==> src/rtl/disp_pkg.sv <==
`default_nettype none
// ============================================================================
// Module   : disp_pkg
// Brief    : Shared state encoding, holding-register tag layout and default
//            widths for the result dispatcher.
// Revision : 1.0
// ============================================================================
package disp_pkg;

    localparam int C_DW_DEF     = 32;
    localparam int C_CNT_W_DEF  = 16;
    localparam int C_TO_CYC_DEF = 255;

    typedef enum logic [1:0] {
        IDLE    = 2'd0,
        RD_WAIT = 2'd1,
        SEND    = 2'd2
    } disp_state_e;

    typedef struct packed {
        logic       src;
        logic [7:0] proc_val;
    } disp_tag_t;

endpackage
`default_nettype wire

==> src/rtl/dispatch_cnt.sv <==
`default_nettype none
// ============================================================================
// Module   : dispatch_cnt
// Brief    : Per-master word counter with frame-length compare and a one-cycle
//            completion pulse; a length of 0 lets the counter free-run.
// Revision : 1.0
// ============================================================================
module dispatch_cnt #(
    parameter int CNT_W = 16
) (
    input  logic             clk,
    input  logic             rst,
    input  logic             i_hs,
    input  logic [CNT_W-1:0] i_len,
    output logic             o_cmplt
);

    logic [CNT_W-1:0] r_count;
    logic             r_cmplt;
    logic             w_last;

    // Length is sampled live, so a mid-frame change applies at the next compare.
    assign w_last = (i_len != '0) && (r_count == (i_len - CNT_W'(1)));

    always_ff @(posedge clk) begin
        if (rst) begin
            r_count <= '0;
            r_cmplt <= 1'b0;
        end else begin
            r_cmplt <= i_hs && w_last;
            if (i_hs) begin
                r_count <= w_last ? '0 : (r_count + CNT_W'(1));
            end
        end
    end

    assign o_cmplt = r_cmplt;

endmodule
`default_nettype wire

==> src/rtl/result_dispatcher.sv <==
`default_nettype none
// ============================================================================
// Module   : result_dispatcher
// Brief    : Pops tagged results from a FIFO and routes them to one of two
//            masters with valid/ready handshake and per-master frame counting.
//            Optional stall timeout enabled by defining DISPATCH_TIMEOUT_EN.
// Revision : 1.0
// ============================================================================
module result_dispatcher
    import disp_pkg::*;
#(
    parameter int DW     = C_DW_DEF,
    parameter int CNT_W  = C_CNT_W_DEF,
    parameter int TO_CYC = C_TO_CYC_DEF
) (
    input  logic             clk,
    input  logic             rst,
    input  logic             fifo_empty,
    output logic             fifo_rd_en,
    input  logic [DW-1:0]    fifo_rdata,
    input  logic             fifo_src,
    input  logic [1:0]       fifo_mode,
    input  logic [7:0]       fifo_proc_val,
    output logic [DW-1:0]    mstr0_data,
    output logic             mstr0_valid,
    input  logic             mstr0_ready,
    output logic [7:0]       mstr0_proc_val,
    input  logic [CNT_W-1:0] mstr0_len,
    output logic             mstr0_cmplt,
    output logic [DW-1:0]    mstr1_data,
    output logic             mstr1_valid,
    input  logic             mstr1_ready,
    output logic [7:0]       mstr1_proc_val,
    input  logic [CNT_W-1:0] mstr1_len,
    output logic             mstr1_cmplt,
    output logic             err_timeout
);

    if (TO_CYC < 1) begin : g_to_cyc_check
        $error("result_dispatcher: TO_CYC must be at least 1");
    end

    disp_state_e r_state;
    logic [DW-1:0] r_data;
    disp_tag_t     r_tag;
    logic          r_armed;

    logic w_send;
    logic w_hs;
    logic w_pop;
    logic w_timeout;

    assign w_send = (r_state == SEND);
    assign w_hs   = w_send && (r_tag.src ? mstr1_ready : mstr0_ready);

    // r_armed keeps the pop low for the first cycle out of reset.
    assign w_pop  = r_armed && !fifo_empty &&
                    ((r_state == IDLE) || w_hs);

    assign fifo_rd_en = w_pop;

    always_ff @(posedge clk) begin
        if (rst) begin
            r_state <= IDLE;
            r_data  <= '0;
            r_tag   <= '0;
            r_armed <= 1'b0;
        end else begin
            r_armed <= 1'b1;
            case (r_state)
                IDLE: begin
                    if (w_pop) begin
                        r_state <= RD_WAIT;
                    end
                end
                RD_WAIT: begin
                    r_data           <= fifo_rdata;
                    r_tag.src        <= fifo_src;
                    r_tag.proc_val   <= fifo_proc_val;
                    r_state          <= (fifo_mode == 2'd0) ? IDLE : SEND;
                end
                SEND: begin
                    if (w_hs) begin
                        r_state <= w_pop ? RD_WAIT : IDLE;
                    end else if (w_timeout) begin
                        r_state <= IDLE;
                    end
                end
                default: r_state <= IDLE;
            endcase
        end
    end

    assign mstr0_valid    = w_send && !r_tag.src;
    assign mstr1_valid    = w_send &&  r_tag.src;
    assign mstr0_data     = mstr0_valid ? r_data : '0;
    assign mstr1_data     = mstr1_valid ? r_data : '0;
    assign mstr0_proc_val = mstr0_valid ? r_tag.proc_val : 8'h00;
    assign mstr1_proc_val = mstr1_valid ? r_tag.proc_val : 8'h00;

    dispatch_cnt #(
        .CNT_W (CNT_W)
    ) u_cnt0 (
        .clk     (clk),
        .rst     (rst),
        .i_hs    (w_hs && !r_tag.src),
        .i_len   (mstr0_len),
        .o_cmplt (mstr0_cmplt)
    );

    dispatch_cnt #(
        .CNT_W (CNT_W)
    ) u_cnt1 (
        .clk     (clk),
        .rst     (rst),
        .i_hs    (w_hs && r_tag.src),
        .i_len   (mstr1_len),
        .o_cmplt (mstr1_cmplt)
    );

`ifdef DISPATCH_TIMEOUT_EN
    localparam int C_TO_W = $clog2(TO_CYC + 1);

    logic [C_TO_W-1:0] r_stall;
    logic              r_err;

    // Stall count is held at 0 outside SEND, so it starts fresh on every entry.
    assign w_timeout = w_send && !w_hs && (r_stall == C_TO_W'(TO_CYC - 1));

    always_ff @(posedge clk) begin
        if (rst) begin
            r_stall <= '0;
            r_err   <= 1'b0;
        end else begin
            r_err   <= w_timeout;
            r_stall <= w_send ? (r_stall + C_TO_W'(1)) : '0;
        end
    end

    assign err_timeout = r_err;
`else
    assign w_timeout   = 1'b0;
    assign err_timeout = 1'b0;
`endif

endmodule
`default_nettype wire
==> config.mk <==
export PLATFORM = asap7
export DESIGN_NAME = result_dispatcher
export DESIGN_NICKNAME = d
export VERILOG_FILES = /design/src/rtl/disp_pkg.sv /design/src/rtl/dispatch_cnt.sv /design/src/rtl/result_dispatcher.sv
export SDC_FILE = /design/constraint.sdc
export NUM_CORES = 1
export LEC_CHECK = 0
export BUFFER_PORTS_ARGS = -buffer_cell BUFx2_ASAP7_75t_R
export CAP_MARGIN = 0
export CORE_UTILIZATION = 42
export CORNER = BC
export DETAILED_ROUTE_END_ITERATION = 10
export GPL_TIMING_DRIVEN = 1
export PLACE_DENSITY_LB_ADDON = 0.05
export SLEW_MARGIN = 5
export SYNTH_ARGS = -nofsm -noshare
export SYNTH_HDL_FRONTEND = slang
export SYNTH_SLANG_ARGS = --single-unit
==> constraint.sdc <==
# times in ps, capacitances in fF
create_clock -name clk -period 280 [get_ports clk]
set_input_delay 0 -clock clk [delete_from_list [all_inputs] [get_ports clk]]
set_output_delay 0 -clock clk [all_outputs]
set_load 2 [all_outputs]
==> results of run 1 <==
==> power breakdown <==
group | internal [uW] | switching, uW | leakage [uW]
sequential | 438 | 17.4 | 0.0128
combinational | 101 | 67.7 | 0.0439
clock | 131 | 138 | 0.00122
==> cells by family (layout without fill, tap and decap cells) <==
logic type             Yosys count  count (layout)
AND/OR/NAND/NOR                266             266
flip-flops                      78              78
AO/OA/AOI/OAI                   74              74
buffers and inverters           62             349
XOR/XNOR                        52              52
other                            1               1
==> per-stage QoR <==
step	total power [uW]	instances	utilization, %
floorplan	554	533	-
global placement	595	760	51.4
detailed placement	595	760	51.4
CTS	897	912	58.8
global route	917	912	58.8
finish	893	912	58.8
==> tightest hold or removal path: stages <==
cell    delay [ps]
BUFx2           10
BUFx2           12
BUFx2           13
BUFx2           17
NOR2x1           9
==> per-layer routing <==
metal	track usage [%]	share of wire, %	up-vias	wire, um
M1	-	-	2400	-
M2	18.7	39	3054	607
M3	16.5	45	291	689
M4	4.45	11	90	165
M5	3.88	5.4	0	84
M6	0	0	0	0
M7	0	0	-	0
==> worst paths after layout <==
check / from / endpoint / slack, ps / cells after the start
min reg2reg: u_cnt1.r_count[14] / u_cnt1.r_count[14] / 52 / 2
max reg2reg: r_state[1] / u_cnt1.r_count[15] / 20 / 6
max: r_state[1] / u_cnt1.r_count[15] / 20 / 6
min: rst / u_cnt0.o_cmplt / 4 / 5
==> sequential cells by signal, indices dropped and copies added (netlist names) <==
name	cells
r_armed	1
r_data	32
r_state	2
r_tag	9
u_cnt0.o_cmplt	1
u_cnt0.r_count	16
u_cnt1.o_cmplt	1
u_cnt1.r_count	16
==> repair_timing <==
action / CTS / global route
endpoints found under the hold margin: 48 / 0
resized for setup: 0 / 0
hold buffers: 138 / 0
setup endpoints to repair: 0 / 0
==> layout by cell type, fill, tap and decap left out, types with 2 or more instances in the layout <==
cell,Yosys,final
BUFx2,37,303
NOR2x1,93,93
DFFHQNx1,78,78
NAND2x1,51,50
OA211x2,42,42
OR4x1,29,29
XOR2x2,28,28
OR3x1,27,26
XNOR2x2,23,23
INVx1,22,22
AND3x1,17,17
OAI21x1,13,13
AO21x1,10,10
AND4x2,10,10
AND4x1,9,9
BUFx4,0,9
BUFx3,1,9
OR5x1,8,8
OR2x2,7,7
AND3x2,6,6
AOI21x1,4,4
BUFx4f,0,3
OR3x2,1,2
AND2x2,2,2
NAND3x1,2,2
OR4x2,2,2
BUFx6f,1,2
==> layout make-up <==
class	count	area [sq um]
clock buffers	14	1.57
fillers	888	64.9
inverters	22	0.962
multi-input cells	392	41.6
flip-flops and latches	78	22.7
well taps	92	2.68
tie cells	1	0.0437
repair buffers	313	23.1
==> metrics.txt, run 1 <==
most instantiated cells after synthesis=NOR2x1, DFFHQNx1, NAND2x1, OA211x2, BUFx2; Final min period=260 ps; area leader, netlist=DFFHQNx1; Final period util=92.7%; postcts setup bufs=0; Area growth syn-to-layout=35.4%; most frequent CP cell=OR4x1; Final nets=897; critical path class=flip-flop to flip-flop; Die X=14.8 um; Max stage delay cell, worst path=DFFHQNx1; Slew @ Worst Pin=144 ps; detailed placer's ending HPWL=1100 um; Post-synth ARST share=0%; routability cong.=0.569; # diodes=0; Die Height=14.8 um; Worst Path Arrival=between 200 and 300 ps; Seq/Total Area, Yosys=approximately a third; DP Area=81.1 sq um; num ports=166; Critical Path Fanout Max=7; Setup Total Neg Slack=0 ps; first-pass GRT wire length=2510 um; Synth Register Bits=78; drt wl/cell=~1.7 um; post-synthesis net count=613; H-tree level count=3; remaining antenna violation count=0; syn_area_per_cell=about 0.13 sq um; status=completed; GR Util All Layers=roughly 8.8%; number of global-route vias before repair=5804; Leakage=0.0579 uW; Worst-path clk slew=between 15 and 20 ps; post-synth cell types=35; CP Buf/Inv Count=0; CTS sink count=78; final WL=1550 um; maximum clock rate=roughly 3900 MHz; max_slew headroom=55.1%; DR vias=5835; Synth Cell Area=~68 sq um; DRT Pass-1 Iters=3; largest net degree at the start of global routing=83; Synth Instances=533; Post-Place Worst Slack=18.3 ps; worst path required time=319 ps; CTS buffer count=9; Hold Fails Final Rpt=0; Compound-Gate Fraction of Synth Area=roughly an eighth; Core Box Area=158 sq um; skew final=roughly 2.6 ps; max_cap viols=0; Slowest Stage Delay on Critical Path=55 ps; design area=roughly 93 sq um; synth warn=1; setup violators final=0; xor/xnor share of the synthesized area=between 10% and 20%; Die ar.=218 sq um; share of cells above drive strength 1=55.4%; Starting Density=43.5%; clock buffer depth=2; Iter 0 DRT Violations=131; startpoint type of the worst setup path=flip-flop; largest family of logic cells by synthesized area=simple AND/OR/NAND/NOR gates; # rows=46; RSZ-0062 raised after global routing=false; hold_ws=4.21 ps; CP Capture Type=flip-flop; grt ovf=0; PnR worst setup slack=20.5 ps; Simple-Gate Fraction of Synth Area=between 30% and 40%; # DRC=0; mean number of vias per cell=6.40; Hold Crit Class=input pin to flip-flop; count leader, synth=NOR2x1; post-synth top area share=33.2%; Adder-Cell Fraction of Synth Area=0%; CTS root buf=BUFx4; CTS tree=done; top post-synthesis cells by area=DFFHQNx1, NOR2x1, OA211x2; CP cell instances=OR3x2, OR4x1, OR5x1, OR4x1, XOR2x2, AND3x2; Post-synth top flop=DFFHQNx1; power density cells=slightly below 10000 nW/um^2; Peak VDD IR=roughly 2800 uV; I/O Buffers=164; worst-skew pair later-pin latency=about 46 ps; count of pins over their slew limit=0; CP top delay family=simple AND/OR/NAND/NOR gates
No activity file was read; power rests on OpenSTA's default activity.
==> run 2: changes to the inputs <==
Settings changed: ABC_CLOCK_PERIOD_IN_PS from default to 280, CORE_ASPECT_RATIO from default to 0.8, CORE_UTILIZATION 42 to 53.
==> run 2 against run 1 <==
Final area down 0.38%. Wire length up 0.19%. Core utilization up 14 points. Worst setup slack better by 4.1 ps. Clock-buffer cell count down 2. Register-to-register slack better by 4 ps. Maximum frequency up 1.6%. Clock power up 6%. Sequential cell count unchanged. Sequential share of layout area up 0.093 points.
==> metrics.txt, run 2 (synthesis results as in run 1) <==
status=completed; drt wl/cell=about 1.7 um; mean number of vias per cell=6.60; max reg flops=32; Hold Crit Class=input pin to flip-flop; power density cells=9820 nW/um^2; remaining antenna violation count=0; Hold Path Origin=rst; H-tree level count=3; PnR worst setup slack=24.5 ps; Worst Hold Depth=5; # diodes=0; RSZ-0062 raised after global routing=false; CTS buffer count=9; hold_ws=between 1.5 and 2 ps; Worst-path clk slew=19 ps; Die X=around 15 um; CTS tree=done; GR Util All Layers=10.6%; detailed placer's ending HPWL=1120 um; CP cell instances=XNOR2x2, XNOR2x2, AO21x1, OR4x1, OR5x1, OR4x2, NOR2x1; Largest Register=r_data; Setup Total Neg Slack=0 ps; most frequent cells in the layout=BUFx2, NOR2x1, DFFHQNx1; Post-Place Cells=747; maximum clock rate=3910 MHz; Final min period=255 ps; Die Height=~12 um; r2r startpoint=u_cnt0.r_count[4]; CP Buf/Inv Count=0; worst-skew pair later-pin latency=48 ps; hold endpoint=u_cnt1.o_cmplt; Core Box Area=approximately 130 sq um; Slew @ Worst Pin=156 ps; Worst Path Arrival=292 ps; postcts setup bufs=0; Critical R2R Capture=u_cnt0.o_cmplt; Peak VDD IR=approximately 3700 uV; DRT Pass-1 Iters=3; max_cap viols=0; CTS root buf=BUFx4; CP top delay family=simple AND/OR/NAND/NOR gates; reg2reg path depth=7; Max stage delay cell, worst path=DFFHQNx1; grt ovf=0; first-pass GRT wire length=2540 um; clock buffer depth=2; count of pins over their slew limit=0; num ports=166; Post-Place Worst Slack=~26 ps; Iter 0 DRT Violations=166; R2R Setup Slk=25 ps; Leakage=approximately 0.058 uW; DR vias=5911; skew final=roughly 3.4 ps; final WL=1550 um; startpoint type of the worst setup path=flip-flop; Filler cells=653; Final Non-Filler Cells=895; Final nets=898; Critical Path Fanout Max=17; Slowest Stage Delay on Critical Path=between 50 and 60 ps; setup violators final=0; share of cells above drive strength 1=between 50% and 60%; critical path class=flip-flop to flip-flop; Top Registers=r_data: 32 flops, u_cnt0.r_count: 16 flops, u_cnt1.r_count: 16 flops; # DRC=0; # rows=37; commonest non-fill, non-tap cell in the layout=BUFx2; number of global-route vias before repair=between 5000 and 6000; power consumption=roughly 910 uW; Area growth syn-to-layout=34.9%; Final period util=91.2%; hold-fix buffers at CTS=134; CTS sink count=78; largest net degree at the start of global routing=53; Hold Fails Final Rpt=0; Starting Density=a little over half; I/O Buffers=between 150 and 200; routability cong.=around 0.54; cts repair resizes=0; max_slew headroom=51.2%; CP Capture Type=flip-flop; most frequent CP cell=XNOR2x2; Die ar.=179 sq um; worst path required time=316 ps
==> run 2: cell count changes in the layout (fill, tap and decap cells not counted), sizes merged <==
cell,previous run,this run
INV,22,24
BUF,327,326
==> run 2: power breakdown <==
part / switching (uW) / internal (uW)
logic: 69.1 / 99.9
registers: 17.0 / 437
clock network: 145 / 138
total: 232 / 675
==> run 2: routing by layer <==
metal / vias to the layer above / wire length, um / global-route usage [%]
M7: - / 0 / 0
M6: 0 / 0 / 0
M5: 0 / 70 / 2.83
M4: 105 / 145 / 3.91
M3: 315 / 764 / 22.1
M2: 3089 / 570 / 22.9
M1: 2402 / - / -
==> run 2: worst max path at each step <==
stage | depth (start not counted) | end | start | slack, ps
final | 7 | u_cnt0.o_cmplt | u_cnt0.r_count[4] | 25
after global routing | 8 | u_cnt0.o_cmplt | r_state[0] | 19
after CTS | 7 | fifo_rd_en | r_state[0] | 26
after detailed placement | 7 | u_cnt0.r_count[5] | u_cnt0.r_count[4] | 26
after global placement | 7 | u_cnt0.r_count[5] | u_cnt0.r_count[4] | 30
after floorplan | 8 | u_cnt1.r_count[15] | r_state[0] | 14
==> run 2: worst min-delay path, cell delays in order <==
cell and delay [ps]:
BUFx2 10, BUFx2 12, BUFx2 13, BUFx2 17, NOR2x2 8
==> run 2: layout make-up <==
cell class	count	area (sq um)	share of cell area (%)
Timing Repair Buffer	314	23.2	25.1
Inverter	22	0.962	1.04
Tap cell	74	2.16	2.34
Multi-Input combinational cell	392	41.6	45.0
Clock inverter	2	0.175	0.189
Clock buffer	12	1.50	1.63
Sequential cell	78	22.7	24.6
Tie cell	1	0.0437	0.0474
==> run 2: per-stage QoR <==
stage | area [sq um] | utilization [%]
final | 92.4 | 73.2
after global routing | 92.4 | 73.2
after CTS | 92.4 | 73.2
after detailed placement | 80.9 | 64.1
after global placement | 80.9 | 64.1
after floorplan | 68.5 | -
==> run 3: changes to the inputs <==
Settings changed: HOLD_SLACK_MARGIN from default to 2.0.
==> run 3 against run 2 <==
Global-route usage about the same. Sequential share of layout area decreased by 0.077 points. Sequential power about the same. Wire length increased by 0.52%. Worst setup slack got worse by 0.24 ps. Non-clock buffer count increased by 4. Largest power group unchanged.
==> metrics.txt, run 3 (synthesis results as in run 1) <==
WL M4=between 100 and 150 um; largest net degree at the start of global routing=53; detailed placer's ending HPWL=1120 um; grt ovf=0; design area=about 93 sq um; DRT Pass-1 Iters=4; Die ar.=179 sq um; Hold Crit Class=input pin to flip-flop; max_slew headroom=51.7%; P_int=slightly below 700 uW; clock share of power=between 30 and 40%; DRT M2 WL=563 um; M3 Wirelength=775 um; GR Util All Layers=10.6%; power density cells=9800 nW/um^2; hold_ws=3.49 ps; Core Util, Final=between 70% and 80%; CP Capture Type=flip-flop; mean number of vias per cell=6.59; DR vias=5920; CTS sink count=78; RSZ-0062 raised after global routing=false; Critical Path Fanout Max=17; critical path class=flip-flop to flip-flop; I/O Buffers=~160; Iter 0 DRT Violations=152; Psw=232 uW; maximum clock rate=3910 MHz; Peak VDD IR=3720 uV; first-pass GRT wire length=roughly 2500 um; CTS buffer count=9; Top Registers=r_data: 32 flops, u_cnt0.r_count: 16 flops, u_cnt1.r_count: 16 flops; Starting Density=between 50% and 60%; drt wl/cell=1.73 um; cts repair resizes=0; Sw Share=25.6%; count of pins over their slew limit=0; startpoint type of the worst setup path=flip-flop; status=completed; Setup Total Neg Slack=0 ps; CTS root buf=BUFx4; remaining antenna violation count=0; Worst Path Arrival=between 200 and 300 ps; Core Box Area=126 sq um; worst path required time=316 ps; Final nets=902; # rows=37; routability cong.=0.545; share of cells above drive strength 1=between 50% and 60%; Area growth syn-to-layout=35.3%; clock buffer depth=2; Worst-path clk slew=between 15 and 20 ps; R2R Setup Slk=24 ps; max reg flops=32; number of global-route vias before repair=5684; Slew @ Worst Pin=155 ps; commonest non-fill, non-tap cell in the layout=BUFx2; power consumption=approximately 910 uW; hold endpoint=u_cnt1.r_count[0]; Hold Path Origin=mstr1_ready; most frequent cells in the layout=BUFx2, NOR2x1, DFFHQNx1; CTS tree=done; Largest Register=r_data; reg2reg path depth=7; register share of total power=roughly 50%; final WL=roughly 1600 um; H-tree level count=3; max_cap viols=0; Die X=14.7 um; skew final=3.72 ps; Leakage=around 0.06 uW; # DRC=0; Critical R2R Capture=u_cnt0.o_cmplt; num ports=166; setup violators final=0; r2r startpoint=u_cnt0.r_count[4]; # diodes=0; Combinational Power Share=18.7%; DP Area=80.9 sq um; postcts setup bufs=0; worst-skew pair later-pin latency=around 48 ps; Hold Fails Final Rpt=0; Die Height=12.2 um; Final period util=91.3%; Worst Hold Depth=5; Final min period=256 ps
-- run 3: power by group through the flow --
stage / Combinational (uW) / Clock (uW) / Sequential [uW]
after floorplan: 86.3 / 0 / 468
after global placement: 125 / 0 / 469
after detailed placement: 126 / 0 / 470
after CTS: 169 / 286 / 454
after global routing: 178 / 298 / 455
final: 170 / 284 / 454
-- run 3: worst max path at each step --
stage          slack (ps)  depth (start not counted)                 end         startpoint
2_1_floorplan          14                          8  u_cnt1.r_count[15]         r_state[0]
3_3_place_gp           30                          7   u_cnt0.r_count[5]  u_cnt0.r_count[4]
3_5_place_dp           26                          7   u_cnt0.r_count[5]  u_cnt0.r_count[4]
4_1_cts                26                          7          fifo_rd_en         r_state[0]
5_1_grt                19                          8      u_cnt0.o_cmplt         r_state[0]
6_report               24                          7      u_cnt0.o_cmplt  u_cnt0.r_count[4]
-- run 3: per-layer routing --
layer	GRT usage, %	up-vias	part of all wire, %
M7	0	-	0
M1	-	2410	-
M3	22.1	330	50
M5	2.83	0	4.4
M6	0	0	0
M4	3.91	105	9.6
M2	22.9	3075	36
-- run 3: final cells by class --
type                            instances  area (sq um)
Multi-Input combinational cell        392          41.6
Fill cell                             647          33.6
Timing Repair Buffer                  318          23.5
Sequential cell                        78          22.7
Tap cell                               74          2.16
Clock buffer                           12          1.50
Inverter                               22         0.962
Clock inverter                          2         0.175
Tie cell                                1        0.0437
-- run 3: through the flow --
stage / cells / setup WS, ps
3_3_place_gp: 747 / 29.8
2_1_floorplan: 533 / 14.1
5_1_grt: 899 / 18.6
6_report: 899 / 24.3
3_5_place_dp: 747 / 25.6
4_1_cts: 898 / 25.5
-- run 3: critical path, cell delays in order (launching register included) --
cell	delay [ps]
DFFHQNx1	53
XNOR2x2	26
XNOR2x2	24
AO21x1	16
OR4x1	25
OR5x1	33
OR4x2	51
NOR2x1	12
-- run 3: repair_timing --
| action | in CTS | in global routing |
|---|---|---|
| endpoints found under the setup margin | 0 | 0 |
| hold buffers | 137 | 1 |
| endpoints found under the hold margin | 48 | 1 |
